File: src/rtl/riscv_32_multicycle_ctrl.sv
// Multi-cycle FETCH/DECODE/EXECUTE/WRITEBACK sequencer for the RV32 core.
// Define RISCV_CTRL_RETIRE_CNT_EN to build the retired-instruction counter.
module riscv_32_multicycle_ctrl #(
    parameter int FETCH_TIMEOUT = 15,
    parameter int CNT_W         = 32
) (
    input  logic             clk,
    input  logic             rst_n,
    input  logic             start,
    input  logic             halt_req,
    input  logic             imem_ack,
    input  logic [2:0]       instr_type,
    output logic             imem_req,
    output logic             ir_we,
    output logic             pc_we,
    output logic             rf_we,
    output logic             alu_src_imm,
    output logic             wb_sel_upper,
    output logic             fault,
    output logic [1:0]       fault_cause,
    output logic [2:0]       state,
    output logic [CNT_W-1:0] retire_cnt
);
    localparam int TW = $clog2(FETCH_TIMEOUT + 1);
    localparam logic [TW-1:0] TO_LIMIT = TW'(FETCH_TIMEOUT);

    typedef enum logic [2:0] {
        S_IDLE   = 3'd0,
        S_FETCH  = 3'd1,
        S_DECODE = 3'd2,
        S_EXEC   = 3'd3,
        S_WB     = 3'd4,
        S_FAULT  = 3'd5
    } state_t;

    state_t        state_q, state_d;
    logic [TW-1:0] tcnt_q, tcnt_d, tcnt_inc;
    logic [1:0]    cause_q, cause_d;
    logic [2:0]    type_q;
    logic          sel_phase;

    assign tcnt_inc = tcnt_q + TW'(1);

    always_ff @(posedge clk or negedge rst_n) begin
        if (!rst_n) begin
            state_q <= S_IDLE;
            tcnt_q  <= '0;
            cause_q <= 2'b00;
            type_q  <= 3'b000;
        end else begin
            state_q <= state_d;
            tcnt_q  <= tcnt_d;
            cause_q <= cause_d;
            if (state_q == S_DECODE)
                type_q <= instr_type;
        end
    end

    // Timeout counter defaults to zero so it is clear on every FETCH entry.
    always_comb begin
        state_d = state_q;
        tcnt_d  = '0;
        cause_d = cause_q;
        case (state_q)
            S_IDLE:   if (start) state_d = S_FETCH;
            S_FETCH: begin
                if (imem_ack) begin
                    state_d = S_DECODE;
                end else if (tcnt_inc == TO_LIMIT) begin
                    state_d = S_FAULT;
                    cause_d = 2'b01;
                end else begin
                    tcnt_d = tcnt_inc;
                end
            end
            S_DECODE: begin
                if (instr_type > 3'd2) begin
                    state_d = S_FAULT;
                    cause_d = 2'b10;
                end else begin
                    state_d = S_EXEC;
                end
            end
            S_EXEC:   state_d = S_WB;
            S_WB:     state_d = halt_req ? S_IDLE : S_FETCH;
            S_FAULT: begin
                if (start) begin
                    state_d = S_IDLE;
                    cause_d = 2'b00;
                end
            end
            default:  state_d = S_IDLE;
        endcase
    end

    assign sel_phase    = (state_q == S_EXEC) || (state_q == S_WB);
    assign imem_req     = (state_q == S_FETCH);
    assign ir_we        = imem_req & imem_ack;
    assign pc_we        = (state_q == S_WB);
    assign rf_we        = (state_q == S_WB);
    assign alu_src_imm  = sel_phase && (type_q == 3'b001);
    assign wb_sel_upper = sel_phase && (type_q == 3'b010);
    assign fault        = (state_q == S_FAULT);
    assign fault_cause  = cause_q;
    assign state        = state_q;

`ifdef RISCV_CTRL_RETIRE_CNT_EN
    logic [CNT_W-1:0] rcnt_q;
    always_ff @(posedge clk or negedge rst_n) begin
        if (!rst_n)
            rcnt_q <= '0;
        else if (state_q == S_WB)
            rcnt_q <= rcnt_q + CNT_W'(1);
    end
    assign retire_cnt = rcnt_q;
`else
    assign retire_cnt = '0;
`endif

endmodule
File: config.mk
export PLATFORM = ihp-sg13g2
export DESIGN_NAME = riscv_32_multicycle_ctrl
export DESIGN_NICKNAME = d
export VERILOG_FILES = /design/src/rtl/riscv_32_multicycle_ctrl.sv
export SDC_FILE = /design/constraint.sdc
export NUM_CORES = 1
export LEC_CHECK = 0
export BUFFER_PORTS_ARGS = -buffer_cell sg13g2_buf_4
export CORE_AREA = 22 22 85 88
export CTS_BUF_LIST = sg13g2_buf_4 sg13g2_buf_8
export DETAILED_ROUTE_END_ITERATION = 12
export DIE_AREA = 0 0 107 110
export PLACE_DENSITY = 0.74
export SYNTH_ARGS = -nofsm -noshare
export SYNTH_HDL_FRONTEND = slang
export SYNTH_SLANG_ARGS = --single-unit
File: constraint.sdc
create_clock -name clk -period 1.09 [get_ports clk]
set_clock_uncertainty 0.05 [all_clocks]
set_input_delay 0.109 -clock clk [delete_from_list [all_inputs] [get_ports clk]]
set_output_delay 0.109 -clock clk [all_outputs]
set_load 0.01 [all_outputs]
==> results of run 1 <==
==> flip-flops by register name, indices dropped and copies added, names as in the netlist <==
| signal | count |
|---|---|
| fault_cause | 2 |
| type_q | 3 |
| state | 3 |
| tcnt_q | 4 |
==> where the power goes <==
group / internal, uW / switching, uW
logic: 317 / 343
registers: 778 / 66.4
clock network: 101 / 91.0
==> cell usage in the layout, fill, tap and decap left out, types with 4 or more instances in the layout <==
cell type,count
a21oi_1,4
a22oi_1,4
buf_1,11
buf_4,22
dfrbpq_1,10
inv_1,8
nand2_2,4
nor2_1,7
nor3_2,4
o21ai_1,9
tielo,32
==> final cells by class <==
class,count,area [um^2],share of cell area [%]
Multi-Input combinational cell,55,555,30.4
Inverter,9,50.8,2.78
Clock buffer,3,43.5,2.38
Sequential cell,12,591,32.3
Timing Repair Buffer,30,356,19.4
Tie cell,32,232,12.7
==> cells in the mapped netlist (all sizes together) <==
| master | number |
|---|---|
| nand4 | 1 |
| inv | 9 |
| nor2b | 5 |
| nor3 | 6 |
| tielo | 1 |
| nor2 | 7 |
| a22oi | 4 |
| or2 | 1 |
| dfrbpq | 12 |
| nand3 | 3 |
| a21oi | 4 |
| buf | 34 |
| mux2 | 1 |
| a21o | 2 |
| nand2b | 1 |
| and2 | 5 |
| o21ai | 9 |
| nand2 | 6 |
==> kinds of logic after synthesis <==
family          share of synthesized area, %
flops                                   40.6
simple gates                            23.2
mux                                     1.25
buf+inv                                 21.6
compound gates                          12.9
other cells                            0.501
==> worst max-delay path: cells and delay by family, from the launching register on <==
family | cells | cell delay, ns
DFF | 1 | 0.23
and+or+nand+nor | 3 | 0.42
buffers and inverters | 1 | 0.09
==> metrics by stage <==
| stage | instance area (um^2) | total power (uW) | instances | utilization [%] |
|---|---|---|---|---|
| after floorplan | 1670 | 1220 | 142 | - |
| after global placement | 1710 | 1420 | 131 | 42.4 |
| after detailed placement | 1710 | 1440 | 131 | 42.4 |
| after CTS | 1780 | 1650 | 136 | 44.1 |
| after global routing | 1830 | 1800 | 141 | 45.3 |
| final | 1830 | 1700 | 141 | 45.3 |
==> layer usage <==
layer	GRT usage, %	up-vias
Metal5	0	-
Metal4	0	0
Metal3	7.10	17
Metal2	9.27	309
Metal1	-	369
==> worst max-delay path by stage <==
stage	from	to	slack [ns]	cells past startpoint
after floorplan	state[2]	alu_src_imm	0.16	4
final	state[0]	ir_we	0.02	4
after CTS	state[2]	wb_sel_upper	0.005	5
after global placement	state[2]	state[0]	0.12	5
after detailed placement	state[2]	alu_src_imm	0.1	5
after global routing	state[2]	alu_src_imm	-0.05	5
==> repair_timing <==
item / in CTS / in global routing
setup buffers: 2 / 5
setup endpoints to repair: 2 / 3
resized for setup: 3 / 2
pin swaps: 1 / 1
==> reports/metrics.cfg, run 1 <==
[run_status]
status = finished, final reports clean

[floorplan]
ios = 52
chipWidth_um = 107
taps = 0
core_mm2 = 0.00404
core.rowCount = 17
die-area_mm2 = 0.0118
die_y_um = 110
start_util_pct = 35.8

[route]
finalWirelength_mm = 3.41
via_count = 695
wl_metal4_um = 48
routed-wl-metal3_mm = 1.64
wl_metal2_mm = 1.72
drtIter0Drc = 41
vias_per_cell = 4.93
detail-route-antenna-nets = 0
firstDrtPassIters = 4
post_drt_wl_per_cell_um = 24.2
drcViolationCount = 0
top_layer = Metal4

[sta]
worst_slack_ns = 0.0247
fin_crit_ns = 1.07
hold_ws_ns = 0.0497
rsz0062_at_grt = yes
period_share_pct = 97.7
tns_ns = 0
fmaxAchievable_mhz = 939
setup_viol = 0
relSlewSlack_pct = 92.9
worst_slew_pin_slew_ns = 0.179
fanout_violations = 0
slew_violations = 0
hold_viol_final = 0

[setup_path]
path_cells = nor2b_2 -> and2_2 -> and2_1 -> buf_4
required_ns = 0.93
r2r_setup_slack_ns = 0.13
critPathArrivalTime_ns = 0.91
crit_type = flop to output pin
r2r_end = state[0]
max_stage_delay_ns = 0.23
cp_max_fo = 6
start_kind = flop
critPathSlowestCell = dfrbpq_1
r2r_cells = 5
worst_setup_path_end_kind = output pin
r2r-start = state[2]

[logic_synthesis]
synth.distinct_cells = 23
netlist.area_leader.share_pct = 40.6
ys_seq_area_share_pct = 40.6
ys_top_cells_by_area = dfrbpq_1 (41%), buf_1 (17%), o21ai_1 (5.6%), nor2_1 (3.5%), inv_1 (3.4%)
post-synth-top-area-cell = dfrbpq_1
synth.avg_cell_area_um2 = 13.0
synth_warnings = 1
synth_area_mm2 = 0.00145
postSynthCellCount = 111
ys_ff_latch = 12

[cts]
clk_latency_ns = 0.17
clk_pin_slew_ns = 0.04
htree_levels = 1
ctsRootBufferMaster = buf_4
clock_sinks = 12
ctsHoldBuffers = 0
clk_path_buf_depth = 2
cts_buffers = 3
cts_tree = done

[placement]
gp_congestion = 0.548
pre_cts_ws_ns = 0.0952
dp_hpwl_mm = 2.80
port_buffers = 19

[hold_path]
hold_depth = 3
holdPathEnd = type_q[0]
hold_class = input port to flop
hp-start = instr_type[0]

[global_route]
grt_pass1_wl_mm = 5.07
antenna_found_initial = 0
grt_usage_pct = 4.04
grt_pass1_vias = 749
grt_max_degree = 8
grt_overflow_total = 0

[final_layout]
drive_gt1_share_pct = 26.2
nNetsFinal = 151
n_antenna_cell = 0
fillers = 258
syn_to_final_growth_pct = 26.3

[power]
power_density_mw_per_mm2 = 928
p_leak_uw = 0.145
vdd_ir_drop_max_v = 0.00589

[job]
maxCapViolCount = 0

Note: power is estimated with default switching activity, not from simulation.
==> inputs of run 2 (changes only) <==
--- a/config.mk
+++ b/config.mk
@@ -12,3 +12,5 @@
 export DIE_AREA = 0 0 107 110
+export MAX_ROUTING_LAYER = Metal4
 export PLACE_DENSITY = 0.74
+export SLEW_MARGIN = 10
 export SYNTH_ARGS = -nofsm -noshare
--- a/constraint.sdc
+++ b/constraint.sdc
@@ -4,2 +4,2 @@
 set_output_delay 0.109 -clock clk [all_outputs]
-set_load 0.01 [all_outputs]
+set_load 0.05 [all_outputs]
==> run 2 against run 1 <==
Effect of this change:
- combinational power grew 45%
- routed wire length is 0.85% higher
- register-to-register slack worse by 0.04 ns
- worst hold slack worse by 0.011 ns
- die area unchanged
- critical path type unchanged
- largest cell class unchanged
- highest routed layer unchanged
==> reports/metrics.cfg, run 2 (synthesis gave the netlist of run 1 again) <==
[route]
drcViolationCount = 0  ; unchanged
vias_per_cell = 4.77  ; -3.2%
post_drt_wl_per_cell_um = 23.7  ; -1.9%
detail-route-antenna-nets = 0  ; unchanged
finalWirelength_mm = 3.44  ; +0.85%
firstDrtPassIters = 4  ; unchanged
via_count = 692  ; -0.43%
drtIter0Drc = 36  ; -12%

[sta]
period_share_pct = 99.8  ; +2.1 points
rsz0062_at_grt = yes
setup_viol = 0  ; unchanged
hold_ws_ns = 0.0383  ; -0.0114 ns
relSlewSlack_pct = 92.3  ; -0.51 points
hold_viol_final = 0  ; unchanged
fanout_violations = 0  ; unchanged
slew_violations = 0  ; unchanged
fmaxAchievable_mhz = 919  ; -2.1%
worst_slew_pin_slew_ns = 0.192  ; +0.0129 ns
fin_crit_ns = 1.09  ; +0.0226 ns

[global_route]
grt-busiest-layer = Metal2
grt_usage_pct = 5.77  ; +1.7 points
grt.metal2_usage_pct = 10.0  ; +0.74 points
grt_pass1_vias = 763  ; +1.9%
grtUsagemetal4_pct = 0  ; unchanged
grt_overflow_total = 0  ; unchanged
grt_pass1_wl_mm = 5.14  ; +1.4%
grt_max_degree = 9  ; +1
gr-usage-metal3_pct = 6.97  ; -0.13 points
antenna_found_initial = 0  ; unchanged

[final_layout]
n_antenna_cell = 0  ; unchanged
fillers = 262  ; +1.6%
largest_register_ffs = 4  ; unchanged
regMostFlops = tcnt_q
nNetsFinal = 154  ; +2.0%
syn_to_final_growth_pct = 30.1
stdcell_area_mm2 = 0.00188  ; +3.0%
drive_gt1_share_pct = 27.6  ; +1.3 points
layout_common_cells = tielo (32), buf_4 (20), buf_1 (13)
final_util_pct = 46.6  ; +1.3 points
layout_commonest_cell = tielo

[power]
power_frac_seq_pct = 42.4  ; -7.3 points
switchingPower_uw = 782  ; +56%
share_comb_of_total_power_pct = 47.5  ; +8.6 points
power_density_mw_per_mm2 = 1070  ; +15%
internal_power_uw = 1230  ; +2.8%
switching_share_pct = 38.9  ; +9.4 points
clkPwrFrac_pct = 10.1  ; -1.2 points
total_power_uw = 2010  ; +19%
p_leak_uw = 0.142  ; -1.9%
vdd_ir_drop_max_v = 0.00889  ; +51%

[setup_path]
crit_type = flop to output pin
cp_max_fo = 4  ; -2
start_kind = flop
worst_setup_path_end_kind = output pin
required_ns = 0.93  ; about the same
critPathArrivalTime_ns = 0.93  ; +0.02 ns

[cts]
clk_latency_ns = 0.18  ; about the same
clock_sinks = 12  ; unchanged
htree_levels = 1  ; unchanged
clk_path_buf_depth = 2  ; unchanged
cts_buffers = 3  ; unchanged
clk_pin_slew_ns = 0.04  ; about the same
cts_tree = done
ctsRootBufferMaster = buf_4

[hold_path]
hold_class = input port to flop

[floorplan]
taps = 0  ; unchanged
chipWidth_um = 107  ; unchanged
die-area_mm2 = 0.0118  ; unchanged
ios = 52  ; unchanged
start_util_pct = 35.8  ; unchanged
die_y_um = 110  ; unchanged
core_mm2 = 0.00404  ; unchanged
core.rowCount = 17  ; unchanged

[placement]
placed_area_mm2 = 0.00173  ; +1.2%
dp_hpwl_mm = 2.78  ; -0.93%
port_buffers = 19  ; unchanged
gp_congestion = 0.712  ; +30%

[run_status]
status = finished, final reports clean

[job]
maxCapViolCount = 0  ; unchanged

==> run 2: critical path, stage by stage (launching register included) <==
cell	delay, ns
dfrbpq_2	0.20
nor2b_2	0.11
and2_1	0.09
o21ai_1	0.11
nor3_2	0.12
buf_8	0.12
==> run 2: stage by stage <==
step,std cells,TNS [ns],setup slack (ns)
global placement,130,0,0.118
global route,145,-0.111,-0.0606
finish,145,0,0.00208
floorplan,142,-0.383,-0.199
CTS,141,-0.0141,-0.0141
detailed placement,130,0,0.0788
==> run 2: repair_timing <==
item | CTS | global route
gates cloned | 0 | 0
hold buffers | 0 | 0
pin swaps | 4 | 3
endpoints found under the setup margin | 3 | 4
gates resized for setup | 2 | 0
setup buffers | 7 | 4
==> run 2: area by class of cell <==
type,instances,area (um^2),area share (%)
repair buffers,33,397,21.1
inverters,9,54.4,2.89
tie cells,32,232,12.3
multi-input cells,55,557,29.6
flip-flops and latches,12,593,31.5
clock inverters,1,5.44,0.289
clock buffers,3,43.5,2.31
==> run 2: power groups by stage <==
stage,sequential [uW],clock (uW),combinational [uW]
6_report,853,204,956
5_1_grt,863,230,1030
3_3_place_gp,879,0,831
2_1_floorplan,963,0,546
4_1_cts,860,209,916
3_5_place_dp,884,0,843
==> run 2: final timing paths <==
check,from,end,slack (ns),depth (start not counted)
worst max-delay path,state[1],wb_sel_upper,0.002,5
worst min-delay path,instr_type[0],type_q[0],0.04,3
worst max register to register,state[1],tcnt_q[0],0.09,6
worst min register to register,fault_cause[0],fault_cause[0],0.26,2
max in group asynchronous,rst_n,tcnt_q[0],0.65,2
min in group asynchronous,rst_n,type_q[0],0.09,1
==> run 2: routing by layer <==
metal,vias up,routed length [um]
Metal1,374,-
Metal4,0,38
Metal3,8,1650
Metal2,310,1750
Metal5,-,0
==> inputs of run 3 (changes only) <==
CTS_BUF_LIST = sg13g2_buf_8 sg13g2_buf_16   (was sg13g2_buf_4 sg13g2_buf_8)
==> run 3 against run 2 <==
Effect of this change:
- fmax grew 4.2%
- sequential cell count is the same
- power grew 4.5%
- global-route usage shrank 0.17 points
- cell count shrank 3.4%
- sequential power grew 2%
==> reports/metrics.cfg, run 3 (synthesis gave the netlist of run 1 again) <==
[power]
power_density_mw_per_mm2 = 1120  ; +5.0%
vdd_ir_drop_max_v = 0.00881  ; -0.89%
p_leak_uw = 0.145  ; +2.0%

[hold_path]
hold_class = input port to flop

[global_route]
antenna_found_initial = 0  ; unchanged
grt_pass1_wl_mm = 5.00  ; -2.8%
grt_overflow_total = 0  ; unchanged
grt_max_degree = 9  ; unchanged
grt_usage_pct = 5.60  ; -0.17 points
grt_pass1_vias = 749  ; -1.8%

[placement]
dp_hpwl_mm = 2.78  ; unchanged
placed_area_mm2 = 0.00173  ; unchanged
port_buffers = 19  ; unchanged
gp_congestion = 0.712  ; unchanged
pre_cts_ws_ns = 0.0788  ; unchanged

[cts]
cts_tree = done
ctsHoldBuffers = 0  ; unchanged
clk_pin_slew_ns = 0.03  ; about the same
htree_levels = 1  ; unchanged
clk_latency_ns = 0.13  ; -0.05 ns
ctsRootBufferMaster = buf_8
clk_path_buf_depth = 2  ; unchanged
clock_sinks = 12  ; unchanged
cts_buffers = 3  ; unchanged

[floorplan]
start_util_pct = 35.8  ; unchanged
core_mm2 = 0.00404  ; unchanged
die_y_um = 110  ; unchanged
ios = 52  ; unchanged
taps = 0  ; unchanged
core.rowCount = 17  ; unchanged
die-area_mm2 = 0.0118  ; unchanged
chipWidth_um = 107  ; unchanged

[route]
drtIter0Drc = 30  ; -17%
wl_metal2_mm = 1.70  ; -3.1%
vias_per_cell = 4.81  ; +0.88%
routed-wl-metal3_mm = 1.63  ; -0.97%
via_count = 674  ; -2.6%
firstDrtPassIters = 3  ; -1
detail-route-antenna-nets = 0  ; unchanged
finalWirelength_mm = 3.36  ; -2.4%
drcViolationCount = 0  ; unchanged
post_drt_wl_per_cell_um = 24.0  ; +1.1%
wl_metal4_um = 28  ; -26%

[sta]
hold_ws_ns = 0.0876  ; +0.0492 ns
fin_crit_ns = 1.04  ; -0.0441 ns
fanout_violations = 0  ; unchanged
worst_slew_pin_slew_ns = 0.192  ; +0.000415 ns
relSlewSlack_pct = 92.3  ; about the same
fmaxAchievable_mhz = 958  ; +4.2%
period_share_pct = 95.8  ; -4.0 points
rsz0062_at_grt = yes
tns_ns = 0  ; unchanged
setup_viol = 0  ; unchanged
hold_viol_final = 0  ; unchanged
slew_violations = 0  ; unchanged
worst_slack_ns = 0.0462  ; +0.0441 ns

[final_layout]
layout_commonest_cell = tielo
regMostFlops = tcnt_q
syn_to_final_growth_pct = 29.4
drive_gt1_share_pct = 28.6  ; +0.99 points
n_antenna_cell = 0  ; unchanged
final_util_pct = 46.4  ; -0.22 points
nNetsFinal = 149  ; -3.2%
layout_common_cells = tielo (32), buf_4 (17), o21ai_1 (9), inv_1 (9), dfrbpq_1 (9)
largest_register_ffs = 4  ; unchanged
stdcell_area_mm2 = 0.00187  ; -0.48%

[setup_path]
start_kind = flop
cp_max_fo = 4  ; unchanged
crit_type = flop to output pin
worst_setup_path_end_kind = output pin
critPathArrivalTime_ns = 0.88  ; -0.05 ns
required_ns = 0.93  ; about the same

[run_status]
status = finished, final reports clean

[job]
maxCapViolCount = 0  ; unchanged

==> run 3: cell count changes in the layout (fill, tap and decap cells not counted) <==
cell and change:
buf_1 -5, buf_4 -3, buf_8 +3
==> run 3: repair_timing <==
action	in CTS	in global routing
setup buffers	4	2
gates cloned	0	0
pin swaps	4	3
endpoints found under the setup margin	2	3
resized for setup	2	0
==> run 3: cell type report <==
class	instances	area [um^2]
clock buffers	3	70.8
clock inverters	1	5.44
fillers	255	2170
inverters	9	54.4
multi-input cells	55	557
flip-flops and latches	12	593
tie cells	32	232
repair buffers	28	361
==> run 3: per-layer routing <==
layer | vias up | GRT usage, % | share of wire [%]
Metal1 | 366 | - | -
Metal2 | 300 | 9.72 | 51
Metal3 | 8 | 6.75 | 49
Metal4 | 0 | 0 | 0.83
Metal5 | - | - | 0
==> run 3: critical path, stage by stage (launching register included) <==
cell,delay (ns)
dfrbpq_2,0.20
nor2b_2,0.11
and2_1,0.09
o21ai_1,0.11
nor3_2,0.12
buf_8,0.12
==> run 3: worst paths after layout <==
path                            slack, ns              to            from  cells past startpoint
max in group asynchronous            0.60       tcnt_q[0]           rst_n                      2
min in group asynchronous            0.13       type_q[0]           rst_n                      1
worst max-delay path                 0.05    wb_sel_upper        state[1]                      5
worst max register to register       0.10       tcnt_q[0]        state[0]                      5
worst min-delay path                 0.09       type_q[0]   instr_type[0]                      3
worst min register to register       0.26  fault_cause[0]  fault_cause[0]                      2
==> run 3: metrics by stage <==
stage               total power [uW]  instances
floorplan                       1510        142
global placement                1710        130
detailed placement              1730        130
CTS                             2080        138
global route                    2200        140
finish                          2100        140
==> run 3: where the power goes <==
part | switching (uW) | total (uW) | internal [uW]
clock | 114 | 320 | 206
sequential | 82.3 | 867 | 784
combinational | 590 | 916 | 326
total | 786 | 2100 | 1320
